[src/rtl/mux_scan_pkg.sv]
`default_nettype none
// ----------------------------------------------------------------------------
// mux_scan_pkg : shared types and constants for the 4:1 mux scan controller
// Revision     : 1.0
// ----------------------------------------------------------------------------
package mux_scan_pkg;

    localparam int NUM_CH = 4;
    localparam int CH_W   = 2;
    localparam logic [CH_W-1:0] LAST_CH = CH_W'(NUM_CH - 1);

    typedef enum logic [1:0] {
        IDLE    = 2'd0,
        SETTLE  = 2'd1,
        PRESENT = 2'd2
    } state_e;

endpackage
`default_nettype wire

[src/rtl/mux_scan_ctrl_if.sv]
`default_nettype none
// ----------------------------------------------------------------------------
// mux_scan_ctrl_if : control, mux-side and downstream handshake signals
// Revision         : 1.0
// ----------------------------------------------------------------------------
interface mux_scan_ctrl_if;
    import mux_scan_pkg::*;

    logic              start;
    logic              continuous;
    logic              abort;
    logic              y;
    logic              sel1;
    logic              sel0;
    logic [NUM_CH-1:0] word;
    logic              word_valid;
    logic              word_ready;
    logic              busy;

    modport master (
        input  start, continuous, abort, y, word_ready,
        output sel1, sel0, word, word_valid, busy
    );

    modport slave (
        output start, continuous, abort, y, word_ready,
        input  sel1, sel0, word, word_valid, busy
    );

endinterface
`default_nettype wire

[src/rtl/mux_scan_settle_cnt.sv]
`default_nettype none
// ----------------------------------------------------------------------------
// mux_scan_settle_cnt : loadable down-counter, done while the count is zero
// Revision            : 1.0
// ----------------------------------------------------------------------------
module mux_scan_settle_cnt #(
    parameter int               WIDTH    = 2,
    parameter logic [WIDTH-1:0] LOAD_VAL = '0
) (
    input  logic clk,
    input  logic rst,
    input  logic load_i,
    input  logic en_i,
    output logic done_o
);

    logic [WIDTH-1:0] cnt_q;

    always_ff @(posedge clk) begin
        if (rst) begin
            cnt_q <= '0;
        end else if (load_i) begin
            cnt_q <= LOAD_VAL;
        end else if (en_i && (cnt_q != '0)) begin
            cnt_q <= cnt_q - 1'b1;
        end
    end

    assign done_o = (cnt_q == '0);

endmodule
`default_nettype wire

[src/rtl/mux_scan_ctrl.sv]
`default_nettype none
// ----------------------------------------------------------------------------
// mux_scan_ctrl : steps a 4:1 mux through all channels, packs samples of y
//                 into a word and offers it downstream on valid/ready
// Revision      : 1.0
// ----------------------------------------------------------------------------
module mux_scan_ctrl
    import mux_scan_pkg::*;
#(
    parameter int SETTLE_CYCLES = 2,
    parameter int CNT_W         = $clog2(SETTLE_CYCLES + 1)
) (
    input  logic            clk,
    input  logic            rst,
    mux_scan_ctrl_if.master bus
);

    state_e            state_q;
    logic [CH_W-1:0]   ch_q;
    logic [CH_W-1:0]   ch_d;
    logic [CH_W-1:0]   sel_q;
    logic [NUM_CH-2:0] buf_q;
    logic [NUM_CH-1:0] word_q;
    logic              valid_q;
    logic              busy_q;
    logic              cnt_load;
    logic              cnt_en;
    logic              cnt_done;

    assign ch_d = ch_q + 1'b1;

    // Counter stays preloaded outside SETTLE so the first channel gets a full dwell.
    assign cnt_en   = (state_q == SETTLE);
    assign cnt_load = (state_q != SETTLE) || cnt_done;

    mux_scan_settle_cnt #(
        .WIDTH    (CNT_W),
        .LOAD_VAL (CNT_W'(SETTLE_CYCLES - 1))
    ) u_settle_cnt (
        .clk    (clk),
        .rst    (rst),
        .load_i (cnt_load),
        .en_i   (cnt_en),
        .done_o (cnt_done)
    );

    always_ff @(posedge clk) begin
        if (rst) begin
            state_q <= IDLE;
            ch_q    <= '0;
            sel_q   <= '0;
            buf_q   <= '0;
            word_q  <= '0;
            valid_q <= 1'b0;
            busy_q  <= 1'b0;
        end else if (bus.abort) begin
            state_q <= IDLE;
            ch_q    <= '0;
            sel_q   <= '0;
            buf_q   <= '0;
            valid_q <= 1'b0;
            busy_q  <= 1'b0;
        end else begin
            case (state_q)
                IDLE: begin
                    if (bus.start) begin
                        state_q <= SETTLE;
                        ch_q    <= '0;
                        sel_q   <= '0;
                        busy_q  <= 1'b1;
                    end
                end
                SETTLE: begin
                    if (cnt_done) begin
                        if (ch_q == LAST_CH) begin
                            // Channel 3 goes straight into the word; lower channels shift in from the top.
                            word_q  <= {bus.y, buf_q};
                            valid_q <= 1'b1;
                            sel_q   <= {CH_W{1'b1}};
                            state_q <= PRESENT;
                        end else begin
                            buf_q <= {bus.y, buf_q[NUM_CH-2:1]};
                            ch_q  <= ch_d;
                            sel_q <= ch_d;
                        end
                    end
                end
                PRESENT: begin
                    if (valid_q && bus.word_ready) begin
                        valid_q <= 1'b0;
                        ch_q    <= '0;
                        sel_q   <= '0;
                        if (bus.continuous) begin
                            state_q <= SETTLE;
                        end else begin
                            state_q <= IDLE;
                            busy_q  <= 1'b0;
                        end
                    end
                end
                default: begin
                    state_q <= IDLE;
                    busy_q  <= 1'b0;
                end
            endcase
        end
    end

    assign bus.sel1       = sel_q[1];
    assign bus.sel0       = sel_q[0];
    assign bus.word       = word_q;
    assign bus.word_valid = valid_q;
    assign bus.busy       = busy_q;

endmodule
`default_nettype wire

[src/flat_wrapper.sv]
// flat-port wrapper written by rule: the top's interface ports become plain ports
module mux_scan_ctrl_flat import mux_scan_pkg::*;
#(
    parameter int SETTLE_CYCLES = 2,
    parameter int CNT_W         = $clog2(SETTLE_CYCLES + 1)
)
  (clk, rst, bus_start, bus_continuous, bus_abort, bus_y, bus_word_ready, bus_sel1, bus_sel0, bus_word, bus_word_valid, bus_busy);
  mux_scan_ctrl_if bus_i ();
  input  logic clk;
  input  logic rst;
  input wire logic [$bits(bus_i.start)-1:0] bus_start;
  input wire logic [$bits(bus_i.continuous)-1:0] bus_continuous;
  input wire logic [$bits(bus_i.abort)-1:0] bus_abort;
  input wire logic [$bits(bus_i.y)-1:0] bus_y;
  input wire logic [$bits(bus_i.word_ready)-1:0] bus_word_ready;
  output wire logic [$bits(bus_i.sel1)-1:0] bus_sel1;
  output wire logic [$bits(bus_i.sel0)-1:0] bus_sel0;
  output wire logic [$bits(bus_i.word)-1:0] bus_word;
  output wire logic [$bits(bus_i.word_valid)-1:0] bus_word_valid;
  output wire logic [$bits(bus_i.busy)-1:0] bus_busy;
  assign bus_i.start = bus_start;
  assign bus_i.continuous = bus_continuous;
  assign bus_i.abort = bus_abort;
  assign bus_i.y = bus_y;
  assign bus_i.word_ready = bus_word_ready;
  assign bus_sel1 = bus_i.sel1;
  assign bus_sel0 = bus_i.sel0;
  assign bus_word = bus_i.word;
  assign bus_word_valid = bus_i.word_valid;
  assign bus_busy = bus_i.busy;
  mux_scan_ctrl #(.SETTLE_CYCLES(SETTLE_CYCLES), .CNT_W(CNT_W)) u_core (.clk(clk), .rst(rst), .bus(bus_i));
endmodule
[config.mk]
export PLATFORM = asap7
export DESIGN_NAME = mux_scan_ctrl_flat
export DESIGN_NICKNAME = d
export VERILOG_FILES = /design/src/rtl/mux_scan_pkg.sv /design/src/rtl/mux_scan_ctrl_if.sv /design/src/rtl/mux_scan_settle_cnt.sv /design/src/rtl/mux_scan_ctrl.sv /design/src/flat_wrapper.sv
export SDC_FILE = /design/constraint.sdc
export NUM_CORES = 1
export LEC_CHECK = 0
export BUFFER_PORTS_ARGS = -buffer_cell BUFx2_ASAP7_75t_R
export CORE_MARGIN = 1
export CORE_UTILIZATION = 58
export CORNER = TC
export CTS_BUF_LIST = BUFx4_ASAP7_75t_R
export DETAILED_ROUTE_END_ITERATION = 7
export PLACE_DENSITY = 0.82
export REMOVE_ABC_BUFFERS = 1
export SKIP_LAST_GASP = 1
export SLEW_MARGIN = 30
export SYNTH_ARGS = -nofsm -noshare
export SYNTH_HDL_FRONTEND = slang
export SYNTH_SLANG_ARGS = --single-unit
[constraint.sdc]
# times in ps, capacitances in fF
create_clock -name clk -period 285 [get_ports clk]
set_clock_uncertainty 10 [all_clocks]
set_input_delay 14.25 -clock clk [delete_from_list [all_inputs] [get_ports clk]]
set_output_delay 14.25 -clock clk [all_outputs]
set_load 1 [all_outputs]
# After elaboration in Yosys (flattened, before gate mapping)

Index checks and enable logic that the tools add are counted.
Widths: inputs -> output; s select.

Bits in registers: 17
Output and inout port bits: 8
Word-level logic and storage cells: 66

$add $sub $neg: 2
Eq/ne operators: 10
Muxes and demuxes: 24
Bitwise logic cells: 3
Reduce and logical (&&, ||, !) cells: 18

Operators by type and width:

| kind                | number |
|---|---|
| $mux 2              | 10 |
| $reduce_and 4->1    | 5 |
| $pmux 2 s3          | 3 |
| $mux 1              | 9 |
| $ne 2x1->1 const B  | 4 |
| $ne 2x2->1 const B  | 3 |
| $reduce_bool 2->1   | 3 |
| $reduce_and 5->1    | 1 |
| $eq 2x2->1 const B  | 2 |
| $logic_not 2->1     | 2 |
| $reduce_or 2->1     | 2 |
| $not 1->1           | 3 |
| $pmux 1 s3          | 1 |
| $reduce_and 3->1    | 1 |
| $reduce_bool 3->1   | 1 |
| $add 2x1->2 const B | 1 |
| $eq 2x1->1 const B  | 1 |
| $logic_and 1x1->1   | 2 |
| $pmux 1 s2          | 1 |
| $sub 2x1->2 const B | 1 |
| $logic_or 1x1->1    | 1 |

# Depth between registers and ports, before layout

Gate-level depths: netlist of run 1.

Word-level depth: 4
Depth in mapped cells: 5

# Modules after synthesis

From an unflattened synthesis of run 1, not the netlist that was laid out.

Cells, all modules: 95
Area, all modules: 12.174 µm²

By module, submodules not included:

| module              | times used | cells each | area each (µm²) |
|---|---|---|---|
| mux_scan_ctrl       | 1          | 85         | 10.848 |
| mux_scan_settle_cnt | 1          | 10         | 1.327 |

# Worst setup path after synthesis of run 1

OpenSTA, ideal clock, no wires.

Path type: reg2reg
From: register u_core.ch_q[1]
To: register u_core.word_q[0] (netlist: u_core.bus.word[0])
Library setup time: 20.1 ps
Data arrival time: 203.6 ps
Data required time: 254.9 ps
Setup slack: 51.3 ps
Cell stages (with the launch flop): 6
Path buffers: 1
Period minus slack after synthesis: 233.7 ps
Cell sequence: DFFHQNx1 OR2x2 OR5x1 BUFx6f NAND2x1 OA211x2

Cells in the longest elaborated chain, start to end: 2

Ends and longest elaborated chain:

| item                              | line                | source |
|---|---|---|
| from (decl)                       | mux_scan_ctrl.sv:19 | `logic [CH_W-1:0] ch_q;` |
| from (signal assigned)            | mux_scan_ctrl.sv:83 | `ch_q <= ch_d;` |
| $eq 2x2->1                        | mux_scan_ctrl.sv:75 | `if (ch_q == LAST_CH) begin` |
| $reduce_and 4->1 (no source line) | --                  |  |
| to (signal assigned)              | mux_scan_ctrl.sv:77 | `word_q <= {bus.y, buf_q};` |
| to (decl)                         | mux_scan_ctrl.sv:23 | `logic [NUM_CH-1:0] word_q;` |

Every way passes these cells.
A chain may end at the register's enable or synchronous reset.

# Worst setup path after layout of run 1

From: register u_core.ch_q[0]
To: register u_core.word_q[0] (netlist: u_core.bus.word[0])

Same word-level chain as after synthesis.

==> summary.md, run 1 <==
| Metric | Value |
|---|---|
| TritonCTS buffer count | 3 |
| Startpoint types | register |
| Syn avg cell area | 0.128 um2 |
| Setup TNS Final | 0 ps |
| Synthesis warning total | 1 |
| FF-to-FF End | u_core.bus.word[0]$_SDFFE_PP0P_ |
| Crit path time final | 242 ps |
| Synth top area share | 39.5% |
| RePlAce Congestion | 0.500 |
| LEAKAGE | 13.4 nW |
| Longest Clk Path Bufs | 2 |
| Die width | 6.65 um |
| M3 Usage GRT | 11.9% |
| GR peak layer | M2 |
| CP arrival | 271 ps |
| Final Hold Vio Count | 0 |
| Grt M4 use | 2.91% |
| Run status | completed |
| Synthesized area | 12.6 um2 |
| GR Overflow Total | 0 |
| Worst hold stages | 4 |
| DRC viols | 0 |
| Share of post-route cells with drive strength above 1 | 41.7% |
| Initial Util | 63.3% |
| Worst rel slew slack | 77.3% |
| Die Span Y | 6.65 um |
| Vias in the first global route | 856 |
| CP Class | reg -> reg |
| Antenna Violating Nets Remaining | 0 |
| Die area | 44.2 um2 |
| Final worst-path cycle share | 84.9% |
| Via Count | 930 |
| Start point of the worst hold path | rst |
| Fmax | 4130 MHz |
| Cell taking the most area after synthesis | DFFHQNx1 |
| Largest net degree at the start of global routing | 11 |
| Dpl cells | 143 |
| Reg2Reg Launch Point | u_core.ch_q[0]$_SDFFE_PP0P_ |
| Post-cts gate resize count | 0 |
| Hold buffers post-CTS | 5 |
| Post-synth top cells | 17 x DFFHQNx1, 17 x INVx1, 11 x NAND2x1 |
| # Max-Cap Violations | 0 |
| Buffers on Ports | 14 |
| Initial drt markers | 13 |
| CP Capture Type | register |
| First-pass GRT wire length | 351 um |
| VDD IR max | 3240 uV |
| CP max FO | 8 |
| # H-tree levels | 1 |
| TritonRoute pass-1 iters | 2 |
| CTS tree | done |
| Ys flop type | DFFHQNx1 |
| Synthesized instance count | 98 |
| Routing usage on M2 | 14.6% |
| Hold Path Class | in -> reg |
| RSZ-0062 raised after global routing | false |
| Via-per-instance ratio | 6.12 |
| Io pins | 15 |
| Post-layout net count | 128 |
| Slew Viols, Final | 0 |
| Final Power | 132 uW |
| Final setup vio count | 0 |
| Worst Max-Slew Pin Slew | 72.5 ps |
| Hold_ws | 2.49 ps |
| Row cnt | 16 |
| Root buf cell | BUFx4 |
| Worst setup startpoint | u_core.ch_q[0]$_SDFFE_PP0P_ |
| Cells on worst reg2reg path | 4 |
| Clock Sinks | 17 |
| # Post-CTS Setup Buffers | 0 |
| Skew-Pair Late Insertion Delay | 50 ps |
| All-layer global routing usage | 6.39% |
| Total Routed Length | 209 um |
| HPWL Detailed | 155 um |
| Crit path capture | u_core.bus.word[0]$_SDFFE_PP0P_ |
| Yosys cell types | 26 |
| P per Cell Area | 8750 nW/um2 |
| Worst reg2reg setup slack | 43 ps |
| ANT cells | 0 |
| Fin cells | 152 |
| Area delta synth->final | 20.4% |
| Synth top area cells | DFFHQNx1 39%, OA211x2 8.4%, NAND2x1 7.7%, INVx1 5.9%, OR4x1 5.7% |
| Worst endpoint required time | 314 ps |
| Sequential fraction of the synthesis area | 39.5% |
| Post-DR wirelength/cell | 1.38 um |
| Async set-reset flop share out of synthesis | 0% |
| Clock slew at reported path FFs | 19 ps |
| Core box area | 19.8 um2 |
| FF+latch count, synth | 17 |
## power by group
part	internal, mW	switching (mW)
Combinational	0.00635	0.00667
Clock	0.0252	0.0214
Sequential	0.0714	0.00117
## placed cells by master, fill, tap and decap left out, drive strengths merged, types with 2 or more instances in the layout
master,n
INV,18
AND2,4
DFFHQN,17
NOR2,2
BUF,25
AND3,3
OA31,3
OR2,2
OA21,5
OR4,7
NAND2,11
OR3,5
OA211,9
## layout make-up
type / instances / area [um2]
tap: 32 / 0.933
inverter: 18 / 0.802
multi-input combinational: 60 / 6.46
sequential: 17 / 4.96
clock buffer: 4 / 0.408
timing repair buffer: 21 / 1.56
fill: 111 / 4.71
## critical path: stages (launching register included)
cell and delay, ps:
DFFHQNx1 67, OR2x2 31, OR5x1 74, NAND2x1 20
OA211x2 28
## cells by family after synthesis
| group | synth area share (%) |
|---|---|
| DFF | 39.5 |
| buffers and inverters | 9.06 |
| and+or+nand+nor | 28.6 |
| AOI/OAI and AO/OA | 22.9 |
## through the flow
stage | utilization [%] | worst slack (ps) | instance area, um2
after detailed placement | 72.4 | 41.9 | 14.3
after floorplan | - | 28.4 | 12.2
after CTS | 76.3 | 44.0 | 15.1
final | 76.3 | 43.1 | 15.1
after global placement | 72.4 | 45.4 | 14.3
after global routing | 76.3 | 37.8 | 15.1
## registers in the layout, indices dropped and copies added (netlist names)
| register | count |
|---|---|
| u_core.buf_q | 3 |
| u_core.bus.busy | 1 |
| u_core.bus.word | 4 |
| u_core.bus.word_valid | 1 |
| u_core.ch_q | 2 |
| u_core.sel_q | 2 |
| u_core.state_q | 2 |
| u_core.u_settle_cnt.cnt_q | 2 |
## worst min-delay path by stage
stage / slack, ps / end
after floorplan: 13 / u_core.u_settle_cnt.cnt_q[1]$_SDFFE_PP0P_
after global placement: 36 / u_core.u_settle_cnt.cnt_q[1]$_SDFFE_PP0P_
after detailed placement: 38 / u_core.u_settle_cnt.cnt_q[1]$_SDFFE_PP0P_
after CTS: 0.9 / u_core.sel_q[1]$_SDFFE_PP0P_
after global routing: 2 / u_core.buf_q[2]$_SDFFE_PP0P_
final: 2 / u_core.sel_q[1]$_SDFFE_PP0P_
## layer usage
layer,routed length (um),part of all wire [%],vias to the layer above
M1,-,-,386
M2,85,41,482
M3,98,47,52
M4,18,8.6,10
M5,5,2.4,0
M6,0,0,0
M7,0,0,-
Power figures use the tool's default switching activity.
==> inputs of run 2 (changes only) <==
ABC_AREA = 1   (was default)
CORE_UTILIZATION = 53   (was 58)
PLACE_DENSITY = 0.78   (was 0.82)
clock period = 200 ps   (was 285 ps; I/O delays follow)
==> run 2 against run 1 <==
Cell count up 32%. First-iteration DRC count down 46%. Critical endpoint is now u_core.buf_q[0]$_SDFFE_PP0P_. Wire length up 22%. Cell area up 33%. The run now ends with setup timing unresolved.
==> summary.md, run 2 <==
| Metric | Value |
|---|---|
| Startpoint types | register |
| Largest family of logic cells by synthesized area | simple AND/OR/NAND/NOR gates |
| Comb power frac | 18.0% |
| Post-layout net count | 170 |
| Worst hold stages | 5 |
| # Max-Cap Violations | 0 |
| Initial Util | 55.9% |
| Adder-cell share of the synthesized area | 0% |
| Max FFs per register | 4 |
| RePlAce Congestion | 0.489 |
| Crit path time final | 211 ps |
| Fmax | 4740 MHz |
| VDD IR max | 6170 uV |
| Xor/xnor share of the synthesized area | 0% |
| # H-tree levels | 1 |
| Filler Cell Count | 140 |
| CP Capture Type | register |
| Root buf cell | BUFx4 |
| Via-per-instance ratio | 5.45 |
| TritonRoute pass-1 iters | 3 |
| Reg2Reg Launch Point | u_core.state_q[1]$_SDFFE_PP0P_ |
| GR Overflow Total | 0 |
| Ys flop type | DFFHQNx1 |
| First-pass GRT wire length | 445 um |
| P per Cell Area | 10000 nW/um2 |
| Row cnt | 19 |
| Run status | complete, but fails checks |
| FF+latch count, synth | 17 |
| Final setup vio count | 12 |
| Synth top area share | 32.7% |
| Longest Clk Path Bufs | 2 |
| Core box area | 27.1 um2 |
| Failing checks | setup timing |
| Area share of and/or/nand/nor cells after synthesis | 29.9% |
| Vias in the first global route | 1116 |
| Setup TNS Final | -103 ps |
| Flop pwr share | 51.1% |
| Sw Ratio | 27.4% |
| Skew-Pair Late Insertion Delay | 51 ps |
| DRC viols | 0 |
| Compound-gate portion of the synthesized area | 25.1% |
| Commonest non-fill, non-tap cells in the layout | 24 x BUFx2, 17 x DFFHQNx1, 15 x INVx1, 14 x AOI21x1, 14 x BUFx3 |
| CP max FO | 6 |
| Start point of the worst hold path | bus_y |
| All-layer global routing usage | 6.50% |
| Sw power | 54.9 uW |
| HPWL Detailed | 204 um |
| TritonCTS buffer count | 3 |
| Synthesized instance count | 119 |
| Post-DR wirelength/cell | 1.28 um |
| Yosys cell types | 23 |
| Worst reg2reg setup slack | -11 ps |
| Async set-reset flop share out of synthesis | 0% |
| Largest net degree at the start of global routing | 11 |
| DR WL M4 | 16 um |
| Commonest non-fill, non-tap cell in the layout | BUFx2 |
| Slew Viols, Final | 0 |
| Hold Crit Endpoint | u_core.bus.word[3]$_SDFFE_PP0P_ |
| Die width | 7.35 um |
| Die area | 54.0 um2 |
| M3 WL | 132 um |
| Area delta synth->final | 32.4% |
| CTS tree | done |
| Clock Sinks | 17 |
| ANT cells | 0 |
| Wire length on M2 | 97 um |
| Final worst-path cycle share | 105% |
| FF-to-FF End | u_core.buf_q[0]$_SDFFE_PP0P_ |
| Sequential fraction of the synthesis area | 32.7% |
| Syn avg cell area | 0.127 um2 |
| Total Routed Length | 255 um |
| CP Class | reg -> reg |
| Synthesized area | 15.2 um2 |
| Clock slew at reported path FFs | 21 ps |
| Pre-CTS WS | -19.7 ps |
| Final Hold Vio Count | 0 |
| Synth top area cells | DFFHQNx1 33%, AOI21x1 11%, AO21x1 5.8%, NOR2x1 5.8%, OR3x1 5.8% |
| Via Count | 1089 |
| Worst Max-Slew Pin Slew | 39.5 ps |
| Final WS setup | -10.9 ps |
| Worst endpoint required time | 230 ps |
| Buffers on Ports | 14 |
| Cell taking the most area after synthesis | DFFHQNx1 |
| Cells on worst reg2reg path | 7 |
| Post-synth top cells | 17 x DFFHQNx1, 17 x INVx1, 14 x AOI21x1 |
| Worst rel slew slack | 87.6% |
| Io pins | 15 |
| Internal cell power | 146 uW |
| Antenna Violating Nets Remaining | 0 |
| Hold Path Class | in -> reg |
| Synthesis warning total | 1 |
| Clock network power share | 31.0% |
| Share of post-route cells with drive strength above 1 | 45.7% |
| Initial drt markers | 7 |
| CP arrival | 241 ps |
| Die Span Y | 7.35 um |
| RSZ-0062 raised after global routing | true |
| LEAKAGE | 19.5 nW |
run 2: cell count changes after synthesis, moves of 7 or more:
cell,previous run,this run
AOI21x1,0,14
AO21x1,1,10
OA211x2,9,0
NOR2x1,2,10
OR4x1,7,0
run 2: how the worst max path moves through the flow:
stage                                               endpoint                      startpoint  slack (ps)  cells past startpoint
after floorplan           u_core.bus.word_valid$_SDFFE_PP0P_  u_core.state_q[0]$_SDFFE_PP0P_         -41                      5
after global placement       u_core.bus.word[3]$_SDFFE_PP0P_  u_core.state_q[0]$_SDFFE_PP0P_         -18                      7
after detailed placement     u_core.bus.word[0]$_SDFFE_PP0P_  u_core.state_q[0]$_SDFFE_PP0P_         -20                      7
after CTS                    u_core.bus.word[3]$_SDFFE_PP0P_  u_core.state_q[0]$_SDFFE_PP0P_         -10                      7
after global routing         u_core.bus.word[1]$_SDFFE_PP0P_  u_core.state_q[0]$_SDFFE_PP0P_         -19                      7
final                           u_core.buf_q[0]$_SDFFE_PP0P_  u_core.state_q[1]$_SDFFE_PP0P_         -11                      7
run 2: kinds of logic (layout without fill, tap and decap cells):
| group | count (synthesis) | count (layout) |
|---|---|---|
| flops | 17 | 17 |
| compound gates | 35 | 35 |
| simple gates | 40 | 40 |
| buf+inv | 27 | 70 |
run 2: per-stage QoR:
| stage | hold slack [ps] | utilization, % | power (mW) | area (um2) | cells |
|---|---|---|---|---|---|
| 2_1_floorplan | -5.29 | - | 0.127 | 14.6 | 116 |
| 3_5_place_dp | 26.0 | 67.3 | 0.137 | 18.3 | 184 |
| 6_report | 2.05 | 74.0 | 0.201 | 20.1 | 200 |
| 4_1_cts | 2.38 | 72.9 | 0.201 | 19.8 | 199 |
| 5_1_grt | 3.84 | 74.0 | 0.206 | 20.1 | 200 |
| 3_3_place_gp | 25.7 | 67.3 | 0.137 | 18.3 | 184 |
run 2: final cells by class:
type | count | area [um2] | share of cell area (%)
well taps | 38 | 1.11 | 5.52
multi-input cells | 75 | 8.78 | 43.7
clock buffers | 3 | 0.306 | 1.53
repair buffers | 42 | 3.56 | 17.7
clock inverters | 1 | 0.0583 | 0.290
flip-flops and latches | 17 | 4.96 | 24.7
inverters | 24 | 1.31 | 6.54
run 2: worst max-delay path: stages, from the launching register on:
cell and delay, ps:
DFFHQNx1 56, BUFx6f 26, INVx5 11, NOR2x2 19, NAND2x2 19, BUFx3 23, OAI21x1 11, AND3x1 24
run 2: power by group through the flow:
stage	clock, mW	sequential (mW)	combinational [mW]
finish	0.0622	0.102	0.0360
detailed placement	0	0.107	0.0308
global placement	0	0.107	0.0305
floorplan	0	0.107	0.0192
global route	0.0659	0.102	0.0376
CTS	0.0628	0.102	0.0357
run 2: routing by layer:
metal	up-vias	share of wire [%]	track usage [%]
M3	40	52	13.7
M2	569	38	14.0
M1	466	-	-
M7	-	0	0
M5	0	3.1	2.14
M6	0	0	0
M4	14	6.3	1.69
run 2: repair_timing:
item / 4_1_cts / 5_1_grt
endpoints found under the setup margin: 15 / 15
hold endpoints to repair: 12 / 0
gates resized for setup: 7 / 4
hold buffers: 10 / 0
pin swaps: 7 / 2
setup buffers: 1 / 1
==> inputs of run 3 (changes only) <==
--- a/config.mk
+++ b/config.mk
@@ -14,3 +14,4 @@
 export DETAILED_ROUTE_END_ITERATION = 7
-export PLACE_DENSITY = 0.78
+export PLACE_DENSITY_LB_ADDON = 0.08
+export RECOVER_POWER = 100
 export REMOVE_ABC_BUFFERS = 1
--- a/constraint.sdc
+++ b/constraint.sdc
@@ -5,2 +5,2 @@
 set_output_delay 10 -clock clk [all_outputs]
-set_load 1 [all_outputs]
+set_load 10 [all_outputs]
==> run 3 against run 2 <==
The flow still finishes with violations (setup timing). Highest routed layer unchanged. Hold slack improved by 0.73 ps. Core utilization fell by 0.32 points. Global-route usage rose by 0.19 points. Die area did not move. Wire length rose by 0.39%. Critical path depth did not move. Sequential cell count did not move. Total power rose by 0.55%. Sequential share of layout area rose by 0.11 points. Count of clock-buffer cells in the layout did not move. Fmax rose by 0.10%.
==> summary.md, run 3 (synthesis gave the netlist of run 2 again) <==
| Metric | Value |
|---|---|
| Run status | complete, but fails checks |
| Failing checks | setup timing |
| Via Count | 1096 |
| Fin cells | 201 |
| Crit path time final | 211 ps |
| RSZ-0062 raised after global routing | true |
| CP Capture Type | register |
| GR peak layer | M3 |
| Row cnt | 19 |
| Clock Sinks | 17 |
| Initial drt markers | 30 |
| Startpoint types | register |
| HPWL Detailed | 198 um |
| Io pins | 15 |
| Grt M4 use | 1.85% |
| CP Class | reg -> reg |
| VDD IR max | 5980 uV |
| Die area | 54.0 um2 |
| Cell area after layout | 20.0 um2 |
| Vias in the first global route | 1106 |
| All-layer global routing usage | 6.69% |
| Buffers on Ports | 14 |
| Clock slew at reported path FFs | 21 ps |
| Share of post-route cells with drive strength above 1 | 45.4% |
| Root buf cell | BUFx4 |
| CP max FO | 6 |
| Post-DR wirelength/cell | 1.27 um |
| Antenna Violating Nets Remaining | 0 |
| First-pass GRT wire length | 447 um |
| Count of buffer and inverter cells on the critical path | 3 |
| Critical-path top delay cell | DFFHQNx1 |
| Max FFs per register | 4 |
| Critical path depth | 7 |
| Worst hold stages | 5 |
| M3 WL | 127 um |
| Dpl cells | 184 |
| M3 Usage GRT | 13.9% |
| Commonest non-fill, non-tap cells in the layout | 25 x BUFx2, 17 x DFFHQNx1, 15 x BUFx3, 14 x INVx1, 14 x AOI21x1 |
| Die Span Y | 7.35 um |
| Routing usage on M2 | 13.7% |
| Largest net degree at the start of global routing | 11 |
| Total Routed Length | 256 um |
| Initial Util | 55.9% |
| TritonRoute pass-1 iters | 2 |
| DRC viols | 0 |
| Worst Max-Slew Pin Slew | 51.4 ps |
| Fmax | 4750 MHz |
| Post-layout net count | 171 |
| P per Cell Area | 10100 nW/um2 |
| Final WS setup | -10.7 ps |
| Die width | 7.35 um |
| Final setup vio count | 12 |
| Setup TNS Final | -59.7 ps |
| CP arrival | 240 ps |
| Hold_ws | 2.78 ps |
| Worst rel slew slack | 83.9% |
| DR WL M4 | 16 um |
| Cells on worst reg2reg path | 7 |
| Skew-Pair Late Insertion Delay | 51 ps |
| Core box area | 27.1 um2 |
| # H-tree levels | 1 |
| Post-Place Cell Area | 18.2 um2 |
| Commonest non-fill, non-tap cell in the layout | BUFx2 |
| GR Overflow Total | 0 |
| Top cell family by delay on the critical path | simple AND/OR/NAND/NOR gates |
| ANT cells | 0 |
| Longest Clk Path Bufs | 2 |
| TritonCTS buffer count | 3 |
| Worst-path cell chain | BUFx6f > INVx5 > NOR2x2 > NAND2x2 > BUFx3 > OAI21x1 > AND3x1 |
| Worst endpoint required time | 230 ps |
| Hold Path Class | in -> reg |
| Area delta synth->final | 31.8% |
| Final Hold Vio Count | 0 |
| LEAKAGE | 19.3 nW |
| CTS tree | done |
| # Max-Cap Violations | 0 |
| Worst stage delay on the critical path | 57 ps |
| Slew Viols, Final | 0 |
| RePlAce Congestion | 0.481 |
| Via-per-instance ratio | 5.45 |
| Final worst-path cycle share | 105% |
| Wire length on M2 | 99 um |
[run 3: area by class of cell]
cell class	instances	area, um2
Multi-Input combinational cell	75	8.66
Inverter	24	1.33
Fill cell	149	7.16
Tap cell	38	1.11
Clock inverter	1	0.0583
Sequential cell	17	4.96
Clock buffer	3	0.306
Timing Repair Buffer	43	3.57
[run 3: per-stage QoR]
| step | util (%) | setup WS, ps | total power, mW |
|---|---|---|---|
| detailed placement | 67.1 | -17.1 | 0.138 |
| CTS | 73.0 | -10.1 | 0.202 |
| floorplan | - | -44.8 | 0.128 |
| global placement | 67.1 | -15.3 | 0.138 |
| global route | 73.6 | -18.1 | 0.207 |
| finish | 73.6 | -10.7 | 0.202 |
[run 3: final timing paths]
| check | startpoint | end | slack, ps |
|---|---|---|---|
| worst min register to register | u_core.u_settle_cnt.cnt_q[1]$_SDFFE_PP0P_ | u_core.u_settle_cnt.cnt_q[1]$_SDFFE_PP0P_ | 45 |
| worst min-delay path | bus_y | u_core.bus.word[3]$_SDFFE_PP0P_ | 3 |
| worst max register to register | u_core.state_q[1]$_SDFFE_PP0P_ | u_core.buf_q[0]$_SDFFE_PP0P_ | -11 |
| worst max-delay path | u_core.state_q[1]$_SDFFE_PP0P_ | u_core.buf_q[0]$_SDFFE_PP0P_ | -11 |
[run 3: worst min-delay path: stages]
cell and delay (ps):
BUFx2 15, BUFx2 17, INVx1 9, OR3x1 17, AOI21x1 9
[run 3: layer usage]
layer  vias to the layer above  part of all wire (%)
M2                         577                    39
M1                         468                     -
M7                           -                     0
M3                          37                    50
M5                           0                   5.5
M6                           0                     0
M4                          14                   6.3
[run 3: power by group]
part	total [mW]	switching (mW)	internal (mW)
Clock	0.0620	0.0335	0.0285
Combinational	0.0374	0.0218	0.0156
Sequential	0.102	0.000856	0.102
[run 3: what timing repair did]
| action | CTS | global route |
|---|---|---|
| endpoints found under the hold margin | 11 | 0 |
| setup buffers | 2 | 0 |
| setup endpoints to repair | 15 | 14 |
| hold buffers | 11 | 0 |
| pin swaps | 9 | 9 |
| gates resized for setup | 4 | 5 |
